`config.mk`:
```
export PLATFORM = ihp-sg13g2
export DESIGN_NAME = ddsm_input_skew_flat
export DESIGN_NICKNAME = d
export VERILOG_FILES = /design/src/rtl/ddsm_input_skew_if.sv /design/src/rtl/ddsm_input_skew.sv /design/src/flat_wrapper.sv
export SDC_FILE = /design/constraint.sdc
export NUM_CORES = 1
export LEC_CHECK = 0
export BUFFER_PORTS_ARGS = -buffer_cell sg13g2_buf_4
export CORE_MARGIN = 25
export CORE_UTILIZATION = 49
export CTS_CLUSTER_SIZE = 7
export DETAILED_ROUTE_END_ITERATION = 8
export GPL_ROUTABILITY_DRIVEN = 0
export PLACE_DENSITY = 0.88
export SKIP_CTS_REPAIR_TIMING = 1
export SYNTH_ARGS = -nofsm -noshare
export SYNTH_HDL_FRONTEND = slang
export SYNTH_SLANG_ARGS = --single-unit
```
`constraint.sdc`:
```
create_clock -name i_clk -period 0.8 [get_ports i_clk]
set_input_delay 0.08 -clock i_clk [delete_from_list [all_inputs] [get_ports i_clk]]
set_output_delay 0.08 -clock i_clk [all_outputs]
set_load 0.05 [all_outputs]
```
`src/rtl/ddsm_input_skew_if.sv`:
```
// Interface bundling the control, data and status signals of ddsm_input_skew.
// Parameters:
//   P_SEG_W    bits per segment
//   P_SEG_NUM  number of segments
// Signals:
//   i_en       pipeline advance enable (0 = freeze)
//   i_flush    synchronous clear of all stages
//   i_vld      i_data carries a valid sample
//   i_data     input word, segment k = i_data[k*P_SEG_W +: P_SEG_W]
//   o_data     skewed output word
//   o_seg_vld  valid tag per output segment
//   o_primed   sticky flag, first valid sample reached the top segment
// Modports: master drives the inputs, slave is the skew stage itself.
interface ddsm_input_skew_if #(
  parameter int unsigned P_SEG_W   = 8,
  parameter int unsigned P_SEG_NUM = 3
);

  logic                         i_en;
  logic                         i_flush;
  logic                         i_vld;
  logic [P_SEG_NUM*P_SEG_W-1:0] i_data;
  logic [P_SEG_NUM*P_SEG_W-1:0] o_data;
  logic [P_SEG_NUM-1:0]         o_seg_vld;
  logic                         o_primed;

  modport master (
    output i_en,
    output i_flush,
    output i_vld,
    output i_data,
    input  o_data,
    input  o_seg_vld,
    input  o_primed
  );

  modport slave (
    input  i_en,
    input  i_flush,
    input  i_vld,
    input  i_data,
    output o_data,
    output o_seg_vld,
    output o_primed
  );

endinterface

```
`src/rtl/ddsm_input_skew.sv`:
```
// Input skew stage for a segmented (pipelined) DDSM accumulator.
// The input word is split into P_SEG_NUM segments of P_SEG_W bits; segment k
// is delayed by P_BASE_DELAY+k enabled cycles so that each accumulator segment
// receives its operand together with the carry from the segment below.
// Each segment chain carries a valid tag alongside the data.
// Ports:
//   i_clk  clock, rising edge
//   i_rst  synchronous active-high reset
//   bus    ddsm_input_skew_if.slave (i_en, i_flush, i_vld, i_data in;
//          o_data, o_seg_vld, o_primed out)
// Edge priority: i_rst > i_flush > i_en. All outputs are registered.
module ddsm_input_skew #(
  parameter int unsigned P_SEG_W      = 8,
  parameter int unsigned P_SEG_NUM    = 3,
  parameter int unsigned P_BASE_DELAY = 1
) (
  input logic                i_clk,
  input logic                i_rst,
  ddsm_input_skew_if.slave   bus
);

  localparam int unsigned TagW = P_SEG_W + 1;

  // Asserted on any edge that clears the whole pipeline.
  logic clear;
  assign clear = i_rst | bus.i_flush;

  logic primed_q;
  logic primed_d;

  for (genvar k = 0; k < int'(P_SEG_NUM); k++) begin : g_seg
    localparam int D = int'(P_BASE_DELAY) + k;

    // Element 0 is the chain input stage, element D-1 drives the output.
    logic [TagW-1:0] chain_q [D];
    logic [TagW-1:0] chain_in;

    assign chain_in = {bus.i_vld, bus.i_data[k*P_SEG_W +: P_SEG_W]};

    always_ff @(posedge i_clk) begin
      if (clear) begin
        for (int i = 0; i < D; i++) begin
          chain_q[i] <= '0;
        end
      end else if (bus.i_en) begin
        chain_q[0] <= chain_in;
        for (int i = 1; i < D; i++) begin
          chain_q[i] <= chain_q[i-1];
        end
      end
    end

    assign bus.o_data[k*P_SEG_W +: P_SEG_W] = chain_q[D-1][P_SEG_W-1:0];
    assign bus.o_seg_vld[k]                 = chain_q[D-1][P_SEG_W];

    if (k == int'(P_SEG_NUM) - 1) begin : g_top
      // Tag about to land in the top output register on the next enabled edge.
      logic tail_vld;
      if (D == 1) begin : g_direct
        assign tail_vld = chain_in[P_SEG_W];
      end else begin : g_chain
        assign tail_vld = chain_q[D-2][P_SEG_W];
      end

      always_comb begin
        primed_d = primed_q;
        if (bus.i_en) begin
          primed_d = primed_q | tail_vld;
        end
      end
    end
  end

  always_ff @(posedge i_clk) begin
    if (clear) begin
      primed_q <= 1'b0;
    end else begin
      primed_q <= primed_d;
    end
  end

  assign bus.o_primed = primed_q;

endmodule

```
`src/flat_wrapper.sv`:
```
// flat-port wrapper written by rule: the top's interface ports become plain ports
module ddsm_input_skew_flat 
#(
  parameter int unsigned P_SEG_W      = 8,
  parameter int unsigned P_SEG_NUM    = 3,
  parameter int unsigned P_BASE_DELAY = 1
)
  (i_clk, i_rst, bus_i_en, bus_i_flush, bus_i_vld, bus_i_data, bus_o_data, bus_o_seg_vld, bus_o_primed);
  ddsm_input_skew_if #(.P_SEG_W(P_SEG_W), .P_SEG_NUM(P_SEG_NUM)) bus_i ();
  input logic i_clk;
  input logic i_rst;
  input wire logic [$bits(bus_i.i_en)-1:0] bus_i_en;
  input wire logic [$bits(bus_i.i_flush)-1:0] bus_i_flush;
  input wire logic [$bits(bus_i.i_vld)-1:0] bus_i_vld;
  input wire logic [$bits(bus_i.i_data)-1:0] bus_i_data;
  output wire logic [$bits(bus_i.o_data)-1:0] bus_o_data;
  output wire logic [$bits(bus_i.o_seg_vld)-1:0] bus_o_seg_vld;
  output wire logic [$bits(bus_i.o_primed)-1:0] bus_o_primed;
  assign bus_i.i_en = bus_i_en;
  assign bus_i.i_flush = bus_i_flush;
  assign bus_i.i_vld = bus_i_vld;
  assign bus_i.i_data = bus_i_data;
  assign bus_o_data = bus_i.o_data;
  assign bus_o_seg_vld = bus_i.o_seg_vld;
  assign bus_o_primed = bus_i.o_primed;
  ddsm_input_skew #(.P_SEG_W(P_SEG_W), .P_SEG_NUM(P_SEG_NUM), .P_BASE_DELAY(P_BASE_DELAY)) u_core (.i_clk(i_clk), .i_rst(i_rst), .bus(bus_i));
endmodule
```
`ihp-sg13g2_excerpts/config.mk`:
```
# Excerpt of ihp-sg13g2/config.mk
# A value set with ?= is a default, which the design's own settings replace.
export DONT_USE_CELLS += \
sg13g2_lgcp_1 \
sg13g2_sighold \
sg13g2_slgcp_1 \
sg13g2_dfrbp_2
export CORE_MARGIN ?= 17.5
export PLACE_DENSITY ?= 0.65
export MIN_ROUTING_LAYER    ?= Metal2
export MAX_ROUTING_LAYER    ?= Metal5
```
`ihp-sg13g2_excerpts/tech.lef`:
```
# Excerpt of ihp-sg13g2/lef/sg13g2_tech.lef
LAYER Metal2
  TYPE ROUTING ;
  DIRECTION VERTICAL ;
  PITCH 0.48 ;
  WIDTH 0.20 ;
END Metal2
LAYER Metal3
  TYPE ROUTING ;
  DIRECTION HORIZONTAL ;
  PITCH 0.42 ;
  WIDTH 0.20 ;
END Metal3
LAYER Metal4
  TYPE ROUTING ;
  DIRECTION VERTICAL ;
  PITCH 0.48 ;
  WIDTH 0.20 ;
END Metal4
LAYER Metal5
  TYPE ROUTING ;
  DIRECTION HORIZONTAL ;
  PITCH 0.42 ;
  WIDTH 0.20 ;
END Metal5
# Excerpt of ihp-sg13g2/lef/sg13g2_stdcell.lef
SITE CoreSite
  CLASS CORE ;
  SIZE 0.48 BY 3.78 ;
END CoreSite
```
`ihp-sg13g2_excerpts/setRC.tcl`:
```
# Excerpt of ihp-sg13g2/setRC.tcl
# kohm/um and pF/um, for estimates until the routed wires are extracted.
set_layer_rc -layer Metal2 -resistance 2.53519E-03 -capacitance 1.69121E-04
set_layer_rc -layer Metal3 -resistance 1.54329E-03 -capacitance 1.82832E-04
set_layer_rc -layer Metal4 -resistance 6.31424E-04 -capacitance 1.66454E-04
set_layer_rc -layer Metal5 -resistance 6.84051E-04 -capacitance 8.57431E-05
set_wire_rc -signal -resistance 2.07259E-03 -capacitance 1.73072E-04
set_wire_rc -clock -resistance 2.48603E-03 -capacitance 1.44812E-04
```
`ihp-sg13g2_excerpts/cells.lib`:
```
/* Excerpt of the cell library that the flow read, with its values unchanged. It holds, for a
   selection of cell families, the type with the most total area after synthesis of the first run.
   Some cells of the worst setup path after layout of the first run are included. Some of that
   path's arcs have their delay table, in full. Everything else is left out. */
/* ihp-sg13g2/lib/sg13g2_stdcell_typ_1p20V_25C.lib */
library (sg13g2_stdcell_typ_1p20V_25C) {
  delay_model : table_lookup;
  capacitive_load_unit (1,pf);
  leakage_power_unit : "1pW";
  time_unit : "1ns";
  voltage_unit : "1V";
  nom_temperature : 25;
  nom_voltage : 1.2;
  operating_conditions (sg13g2_stdcell_typ_1p20V_25C) {
    process : 1;
    temperature : 25;
    voltage : 1.2;
  }
  lu_table_template (TIMING_DELAY_7x7ds1) {
    variable_1 : input_net_transition;
    variable_2 : total_output_net_capacitance;
  }
  cell (sg13g2_a21oi_2) {
    area : 14.5152;
    cell_leakage_power : 228.946;
    pin (Y) {
      direction : "output";
      function : "!((A1*A2)+B1)";
    }
    pin (A1) {
      direction : "input";
      capacitance : 0.00581304;
      rise_capacitance : 0.00575811;
      fall_capacitance : 0.00586796;
    }
    pin (A2) {
      direction : "input";
      capacitance : 0.00608028;
      rise_capacitance : 0.00617136;
      fall_capacitance : 0.0059892;
    }
    pin (B1) {
      direction : "input";
      capacitance : 0.00564011;
      rise_capacitance : 0.00578165;
      fall_capacitance : 0.00549856;
    }
  }
  cell (sg13g2_buf_4) {
    area : 14.5152;
    pin (X) {
      direction : "output";
      function : "A";
      timing () {
        related_pin : "A";
        timing_sense : positive_unate;
        timing_type : combinational;
        cell_rise (TIMING_DELAY_7x7ds1) {
          index_1 ("0.0186, 0.0966, 0.174, 0.3294, 0.6408, 1.263, 2.5074");
          index_2 ("0.001, 0.0936, 0.156, 0.2592, 0.432, 0.72, 1.2");
          values ( \
            "0.0708627, 0.146472, 0.190494, 0.262318, 0.382614, 0.582578, 0.915767", \
            "0.112562, 0.189354, 0.233147, 0.305124, 0.425221, 0.625319, 0.958699", \
            "0.142069, 0.221334, 0.264958, 0.336668, 0.456993, 0.657009, 0.989728", \
            "0.186016, 0.270647, 0.313167, 0.384914, 0.504516, 0.704125, 1.03711", \
            "0.250398, 0.343617, 0.387176, 0.458528, 0.576566, 0.774763, 1.10751", \
            "0.343592, 0.452729, 0.497676, 0.567669, 0.685707, 0.882699, 1.21466", \
            "0.476174, 0.609273, 0.659483, 0.731131, 0.84833, 1.04444, 1.3752" \
          );
        }
      }
    }
    pin (A) {
      direction : "input";
      capacitance : 0.00370215;
      rise_capacitance : 0.0038592;
      fall_capacitance : 0.00354511;
    }
  }
  cell (sg13g2_dfrbpq_1) {
    area : 48.9888;
    cell_leakage_power : 510.516;
    pin (Q) {
      direction : "output";
      function : "IQ";
      timing () {
        related_pin : "CLK";
        timing_sense : non_unate;
        timing_type : rising_edge;
        cell_rise (TIMING_DELAY_7x7ds1) {
          index_1 ("0.0186, 0.0966, 0.174, 0.3294, 0.6408, 1.263, 2.5074");
          index_2 ("0.001, 0.0234, 0.039, 0.0648, 0.108, 0.18, 0.3");
          values ( \
            "0.156312, 0.221556, 0.264872, 0.336742, 0.456284, 0.655461, 0.98727", \
            "0.193883, 0.259702, 0.303134, 0.374646, 0.494267, 0.693571, 1.02603", \
            "0.219552, 0.28525, 0.328671, 0.400172, 0.519756, 0.718981, 1.05283", \
            "0.258003, 0.323679, 0.367198, 0.438686, 0.558207, 0.75734, 1.0894", \
            "0.313349, 0.378983, 0.422406, 0.494019, 0.613563, 0.812697, 1.14462", \
            "0.389671, 0.455303, 0.498808, 0.570266, 0.689911, 0.889149, 1.22102", \
            "0.492522, 0.55849, 0.601935, 0.673454, 0.793027, 0.992345, 1.32417" \
          );
        }
      }
    }
    pin (CLK) {
      direction : "input";
      capacitance : 0.00276968;
      rise_capacitance : 0.00296935;
      fall_capacitance : 0.00253673;
    }
    pin (D) {
      direction : "input";
      capacitance : 0.00141962;
      rise_capacitance : 0.00140953;
      fall_capacitance : 0.00142972;
    }
    pin (RESET_B) {
      direction : "input";
      capacitance : 0.00508666;
      rise_capacitance : 0.00509659;
      fall_capacitance : 0.00507838;
    }
    ff (IQ,IQN) {
      clear : "RESET_B'";
      clocked_on : "CLK";
      next_state : "D";
    }
  }
  cell (sg13g2_nand2b_1) {
    area : 9.072;
    cell_leakage_power : 128.618;
    pin (Y) {
      direction : "output";
      function : "!(!A_N*B)";
    }
    pin (A_N) {
      direction : "input";
      capacitance : 0.00224218;
      rise_capacitance : 0.0022721;
      fall_capacitance : 0.00221226;
    }
    pin (B) {
      direction : "input";
      capacitance : 0.00302537;
      rise_capacitance : 0.00314371;
      fall_capacitance : 0.00290704;
    }
  }
}
```
---- Cells and area after synthesis of the first run, for the excerpt's cell types ----
cells by type
  cell             number  total area (µm²)
  dfrbpq_1         52      2547.4
  a21oi_2          48      696.7
  nand2b_1         51      462.7
  buf_4            3       43.5
  other types (9)  91      856.4
  all cells        245     4606.8

---- Worst setup path after layout of the first run, arc by arc ----
Loads are pin plus wire capacitance. Wire resistance can move a delay away from a plain table lookup.
start of the path
  path type ............................... reg-to-output
  clock arrival at the launching flip-flop .. 0.2298 ns
arc by arc
  cell      timing arc  edges         wire delay to the input (ns)  slew at the input (ns)  load capacitance (pF)  cell delay (ns)
  dfrbpq_1  CLK to Q    rise to rise  0.0000                        0.0466                  0.0164                 0.2148
  buf_4     A to X      rise to rise  0.0003                        0.0748                  0.0547                 0.1446
end of the path
  arrival ................................. 0.5904 ns
  required time ........................... 0.7200 ns
  path slack .............................. 0.1296 ns

==> flow_summary.yaml, run 1 <==
setup_path:
  cp_slowest_cell: "dfrbpq_1"
  crit_buf_inv: 1
  reg2reg_to: "u_core.bus.o_primed"
  cp_cell_sequence: "buf_4"
  cp.arrival_ns: 0.59
  r2r_cells: 2
  cp_max_fo: 3
  crit_family: "flip-flops"
  critPathLaunchType: "flip-flop"
  critPathRequiredTime_ns: 0.72
  rr_startpoint: "u_core.g_seg[2].chain_q[0][17]"
  r2r_slack_ns: 0.30
  end_kind: "primary output"
  critPathMaxStageDelay_ns: 0.21
  crit_type: "reg2out"
grt:
  grt_util_all_layers: 0.0512
  use_metal4: 0
  grt_pass1_vias: 1821
  busiest_layer: "Metal2"
  grt.overflow.total: 0
  antenna_found_initial: 0
  grt_pass1_wl_um: 12100
  use_metal2: 0.138
  grt_use_metal3: 0.0743
  grt_start_max_net_pins: 9
pwr:
  internal_power_mw: 4.19
  power.share.switching: 0.153
  comb_power_share: 0.079
  p_leak_nw: 238
  finalPower_mw: 4.95
  ir_worst_vdd_uv: 6480
  seq_power_share: 0.722
  power.density_nw_per_um2: 841
  clkPwrFrac: 0.199
  netSwitchingPower_mw: 0.759
sta:
  setup_ws_ns: 0.130
  final-max-slew-violation-count: 0
  setup_tns_ns: 0
  finalHoldViolCount: 0
  worst_pin_slew_ns: 0.147
  period_share: 0.838
  fanout_violations: 0
  max_freq_mhz: 1490
  max-slew-margin-rel: 0.941
  skew_ns: 0.00347
  setup_viol: 0
  post-route-min-period_ns: 0.670
  rsz0062_at_grt: "no"
synth:
  yosys_warnings: 1
  yosysSeqAreaShare: 0.553
  avgSynthCellArea_um2: 18.8
  syn_area_um2: 4610
  yosysUniqueCellTypes: 13
  ys_top_cells_by_area: "dfrbpq_1, a21oi_2, nand2b_1, nand2_1, buf_1"
  synth_top_area_frac: 0.553
  synth_top_cell_by_area: "dfrbpq_1"
  synthCells: 245
  yosys_register_bits: 52
clock_network:
  clk_root_buffer_cell: "buf_4"
  numCtsBuffers: 9
  cts_tree: "done"
  htreeDepth: 3
  cts.sink_count: 52
  ctsLongestPathBuffers: 2
  clock_latency_ns: 0.23
  cts.reportedPaths.clkPinSlew_ns: 0.05
worst_hold_path:
  hp-class: "in2reg"
  hold_start: "bus_i_data[5]"
  hold_path_depth: 3
  min_to: "u_core.g_seg[0].chain_q[0][5]"
placement:
  post-place-ws_ns: 0.0911
  placed_cell_area_um2: 5650
  portBuffers: 56
  dp_hpwl_um: 6220
  post-place-cells: 349
final_layout:
  stdcell_area_um2: 5880
  multiInputGateArea_um2: 1570
  diodes: 0
  layout.cells.non_filler: 367
  regArea_um2: 2550
  final_cell_mix: "buf_4, dfrbpq_1, tiehi"
  mostFrequentLayoutCell: "buf_4"
  fin_nets: 394
  syn2layout_area_growth_pct: 27.7
  n_fill_cell: 469
  drive_gt1_frac: 0.338
floorplan:
  die_x_um: 147
  taps: 0
  start_util: 0.505
  fp.dieH_um: 147
  rows: 25
  io_pins: 57
  coreArea_um2: 9120
  dieArea_um2: 21600
routing:
  via_count: 1729
  wirelength_um: 7750
  postRouteAntennaNets: 0
  drt_iter0_drc: 82
  first_pass_iters: 4
  drc: 0
  detail_route.wl_per_cell_um: 21.1
  via_per_inst: 4.71
status:
  status: "finished clean"
flow_run:
  maxCapViolCount: 0
routing by layer:
layer   share of wire  wire length (um)
Metal2           0.58              4500
Metal3           0.41              3200
Metal4         0.0075                58
Metal5              0                 0
cells by family after synthesis:
family                 Yosys count  share of synthesized area
AOI/OAI and AO/OA               52                      0.159
and+or+nand+nor                103                      0.183
DFF                             52                      0.553
other                            1                    0.00158
buffers and inverters           37                      0.104
metrics by stage:
stage          hold WS [ns]  utilization
6_report             0.0163        0.645
3_5_place_dp          0.260        0.620
5_1_grt            0.000795        0.645
3_3_place_gp          0.259        0.620
2_1_floorplan         0.191            -
4_1_cts             0.00562        0.636
registers in the layout, indices dropped and copies added, names as in the netlist:
name                  flops
u_core.bus.o_primed       1
u_core.g_seg.chain_q     51
Yosys cell counts (all sizes together):
cell and n:
or2 1, inv 1, buf 36, nand2 51, dfrbpq 52, nand2b 51
tiehi 1, a21oi 52
worst register-to-register path: cells and delay by family, from the launching register on:
kind / cells / stage delay, ns
DFF: 1 / 0.21
AOI/OAI and AO/OA: 1 / 0.08
and+or+nand+nor: 1 / 0.08
layout make-up:
class	count	share of cell area
flip-flops and latches	52	0.433
tie cells	52	0.0642
clock buffers	9	0.0222
inverters	1	0.000925
repair buffers	94	0.208
clock inverters	4	0.00370
multi-input cells	155	0.268
how the worst max path moves through the flow:
stage / end / cells past startpoint / startpoint / slack, ns
after detailed placement: u_core.g_seg[0].chain_q[0][1] / 5 / i_rst / 0.09
after global routing: bus_o_seg_vld[0] / 1 / u_core.g_seg[1].chain_q[0][8] / 0.08
after CTS: bus_o_seg_vld[1] / 1 / u_core.g_seg[2].chain_q[0][17] / 0.11
final: bus_o_seg_vld[1] / 1 / u_core.g_seg[2].chain_q[0][17] / 0.13
after floorplan: u_core.g_seg[0].chain_q[0][0] / 2 / u_core.g_seg[0].chain_q[0][0] / 0.20
after global placement: u_core.g_seg[2].chain_q[0][16] / 5 / i_rst / 0.11
power groups by stage:
stage	combinational, mW	clock, mW	sequential (mW)
floorplan	0.245	0	3.64
global placement	0.367	0	3.62
detailed placement	0.374	0	3.62
CTS	0.375	1.03	3.57
global route	0.428	1.11	3.57
finish	0.393	0.984	3.57
Power figures use the tool's default switching activity.
==> run 2: changes to the inputs <==
Settings changed: CORE_UTILIZATION 49 to 55, PLACE_DENSITY 0.88 to 0.93.
==> run 2 against run 1 <==
Compared with the run above:
- combinational power decreased by 3%
- sequential share of layout area increased by 0.51 points
- sequential power about the same
- critical path depth unchanged
- power decreased by 0.37%
- cell count decreased by 1.1%
==> flow_summary.yaml, run 2 (synthesis results as in run 1) <==
final_layout:
  drive_gt1_frac: 0.353
  final_cell_mix: "buf_4, dfrbpq_1, tiehi"
  mostFrequentLayoutCell: "buf_4"
  largest_reg_flops: 51
  largest_register: "u_core.g_seg.chain_q"
  syn2layout_area_growth_pct: 26.2
  fin_nets: 390
  layout.cells.non_filler: 363
  stdcell_area_um2: 5810
  diodes: 0
placement:
  dp_hpwl_um: 6340
  portBuffers: 56
  post-place-cells: 349
  placed_cell_area_um2: 5640
clock_network:
  htreeDepth: 3
  clk_root_buffer_cell: "buf_4"
  cts.sink_count: 52
  clock_latency_ns: 0.23
  cts.reportedPaths.clkPinSlew_ns: 0.05
  numCtsBuffers: 9
  ctsLongestPathBuffers: 2
  cts_tree: "done"
routing:
  drt_iter0_drc: 65
  first_pass_iters: 4
  via_count: 1742
  postRouteAntennaNets: 0
  detail_route.wl_per_cell_um: 21.2
  wirelength_um: 7690
  via_per_inst: 4.80
  drc: 0
setup_path:
  crit_buf_inv: 1
  cp_max_fo: 3
  cp_cell_sequence: "buf_4"
  cp_slowest_cell: "dfrbpq_1"
  critPathRequiredTime_ns: 0.72
  crit_type: "reg2out"
  critPathLaunchType: "flip-flop"
  cp.depth: 1
  cp.arrival_ns: 0.59
  crit_family: "flip-flops"
  r2r_cells: 2
  critPathMaxStageDelay_ns: 0.22
  end_kind: "primary output"
pwr:
  seq_power_share: 0.724
  p_leak_nw: 168
  comb_power_share: 0.077
  clkPwrFrac: 0.198
  power.density_nw_per_um2: 848
  netSwitchingPower_mw: 0.751
  internal_power_mw: 4.18
  power.share.switching: 0.152
  ir_worst_vdd_uv: 7490
floorplan:
  coreArea_um2: 7890
  fp.dieH_um: 142
  dieArea_um2: 20000
  rows: 23
  start_util: 0.584
  taps: 0
  die_x_um: 142
  io_pins: 57
sta:
  setup_tns_ns: 0
  post-route-min-period_ns: 0.670
  max-slew-margin-rel: 0.893
  max_freq_mhz: 1490
  worst_pin_slew_ns: 0.267
  skew_ns: 0.00340
  rsz0062_at_grt: "no"
  period_share: 0.838
  fanout_violations: 0
  finalHoldViolCount: 0
  final-max-slew-violation-count: 0
  setup_viol: 0
grt:
  grt.overflow.total: 0
  grt_pass1_wl_um: 12000
  grt_util_all_layers: 0.0548
  grt_pass1_vias: 1912
  grt_start_max_net_pins: 9
  antenna_found_initial: 0
worst_hold_path:
  hp-class: "in2reg"
  hold_path_depth: 3
flow_run:
  maxCapViolCount: 0
status:
  status: "finished clean"
## run 2: power by group through the flow
stage	Combinational, mW	Sequential, mW	Clock (mW)
after CTS	0.375	3.57	1.01
final	0.381	3.57	0.977
after global placement	0.367	3.62	0
after floorplan	0.245	3.64	0
after detailed placement	0.373	3.62	0
after global routing	0.411	3.57	1.11
## run 2: layout make-up
type,instances,area [um2]
sequential,52,2550
clock buffer,9,131
inverter,1,5.44
fill,358,2070
multi-input combinational,155,1570
clock inverter,4,21.8
timing repair buffer,90,1160
tie,52,377
## run 2: tightest hold or removal path, cell delays in order
cell and delay, ns:
buf_4 0.06, nand2_1 0.04, a21oi_2 0.04
## run 2: path summary, 6_finish.rpt
kind	from	endpoint	slack, ns
worst max register to register	u_core.g_seg[2].chain_q[0][17]	u_core.bus.o_primed	0.29
worst max-delay path	u_core.g_seg[2].chain_q[0][17]	bus_o_seg_vld[1]	0.13
worst min-delay path	bus_i_vld	u_core.g_seg[1].chain_q[0][8]	0.02
worst min register to register	u_core.g_seg[1].chain_q[0][1]	u_core.g_seg[1].chain_q[0][10]	0.30
## run 2: metal layers
| metal | wire [um] | track usage | part of all wire | vias up |
|---|---|---|---|---|
| Metal5 | 0 | 0 | 0 | - |
| Metal4 | 50 | 0 | 0.0065 | 0 |
| Metal3 | 3440 | 0.0887 | 0.45 | 11 |
| Metal2 | 4200 | 0.136 | 0.55 | 744 |
| Metal1 | - | - | - | 987 |
## run 2: metrics by stage
stage,worst slack [ns],util,hold WS [ns],power [mW]
final,0.130,0.737,0.0243,4.93
after detailed placement,0.0658,0.716,0.263,3.99
after global routing,0.0789,0.737,0.00450,5.09
after CTS,0.114,0.735,0.0176,4.95
after floorplan,0.202,-,0.191,3.88
after global placement,0.0871,0.716,0.260,3.99
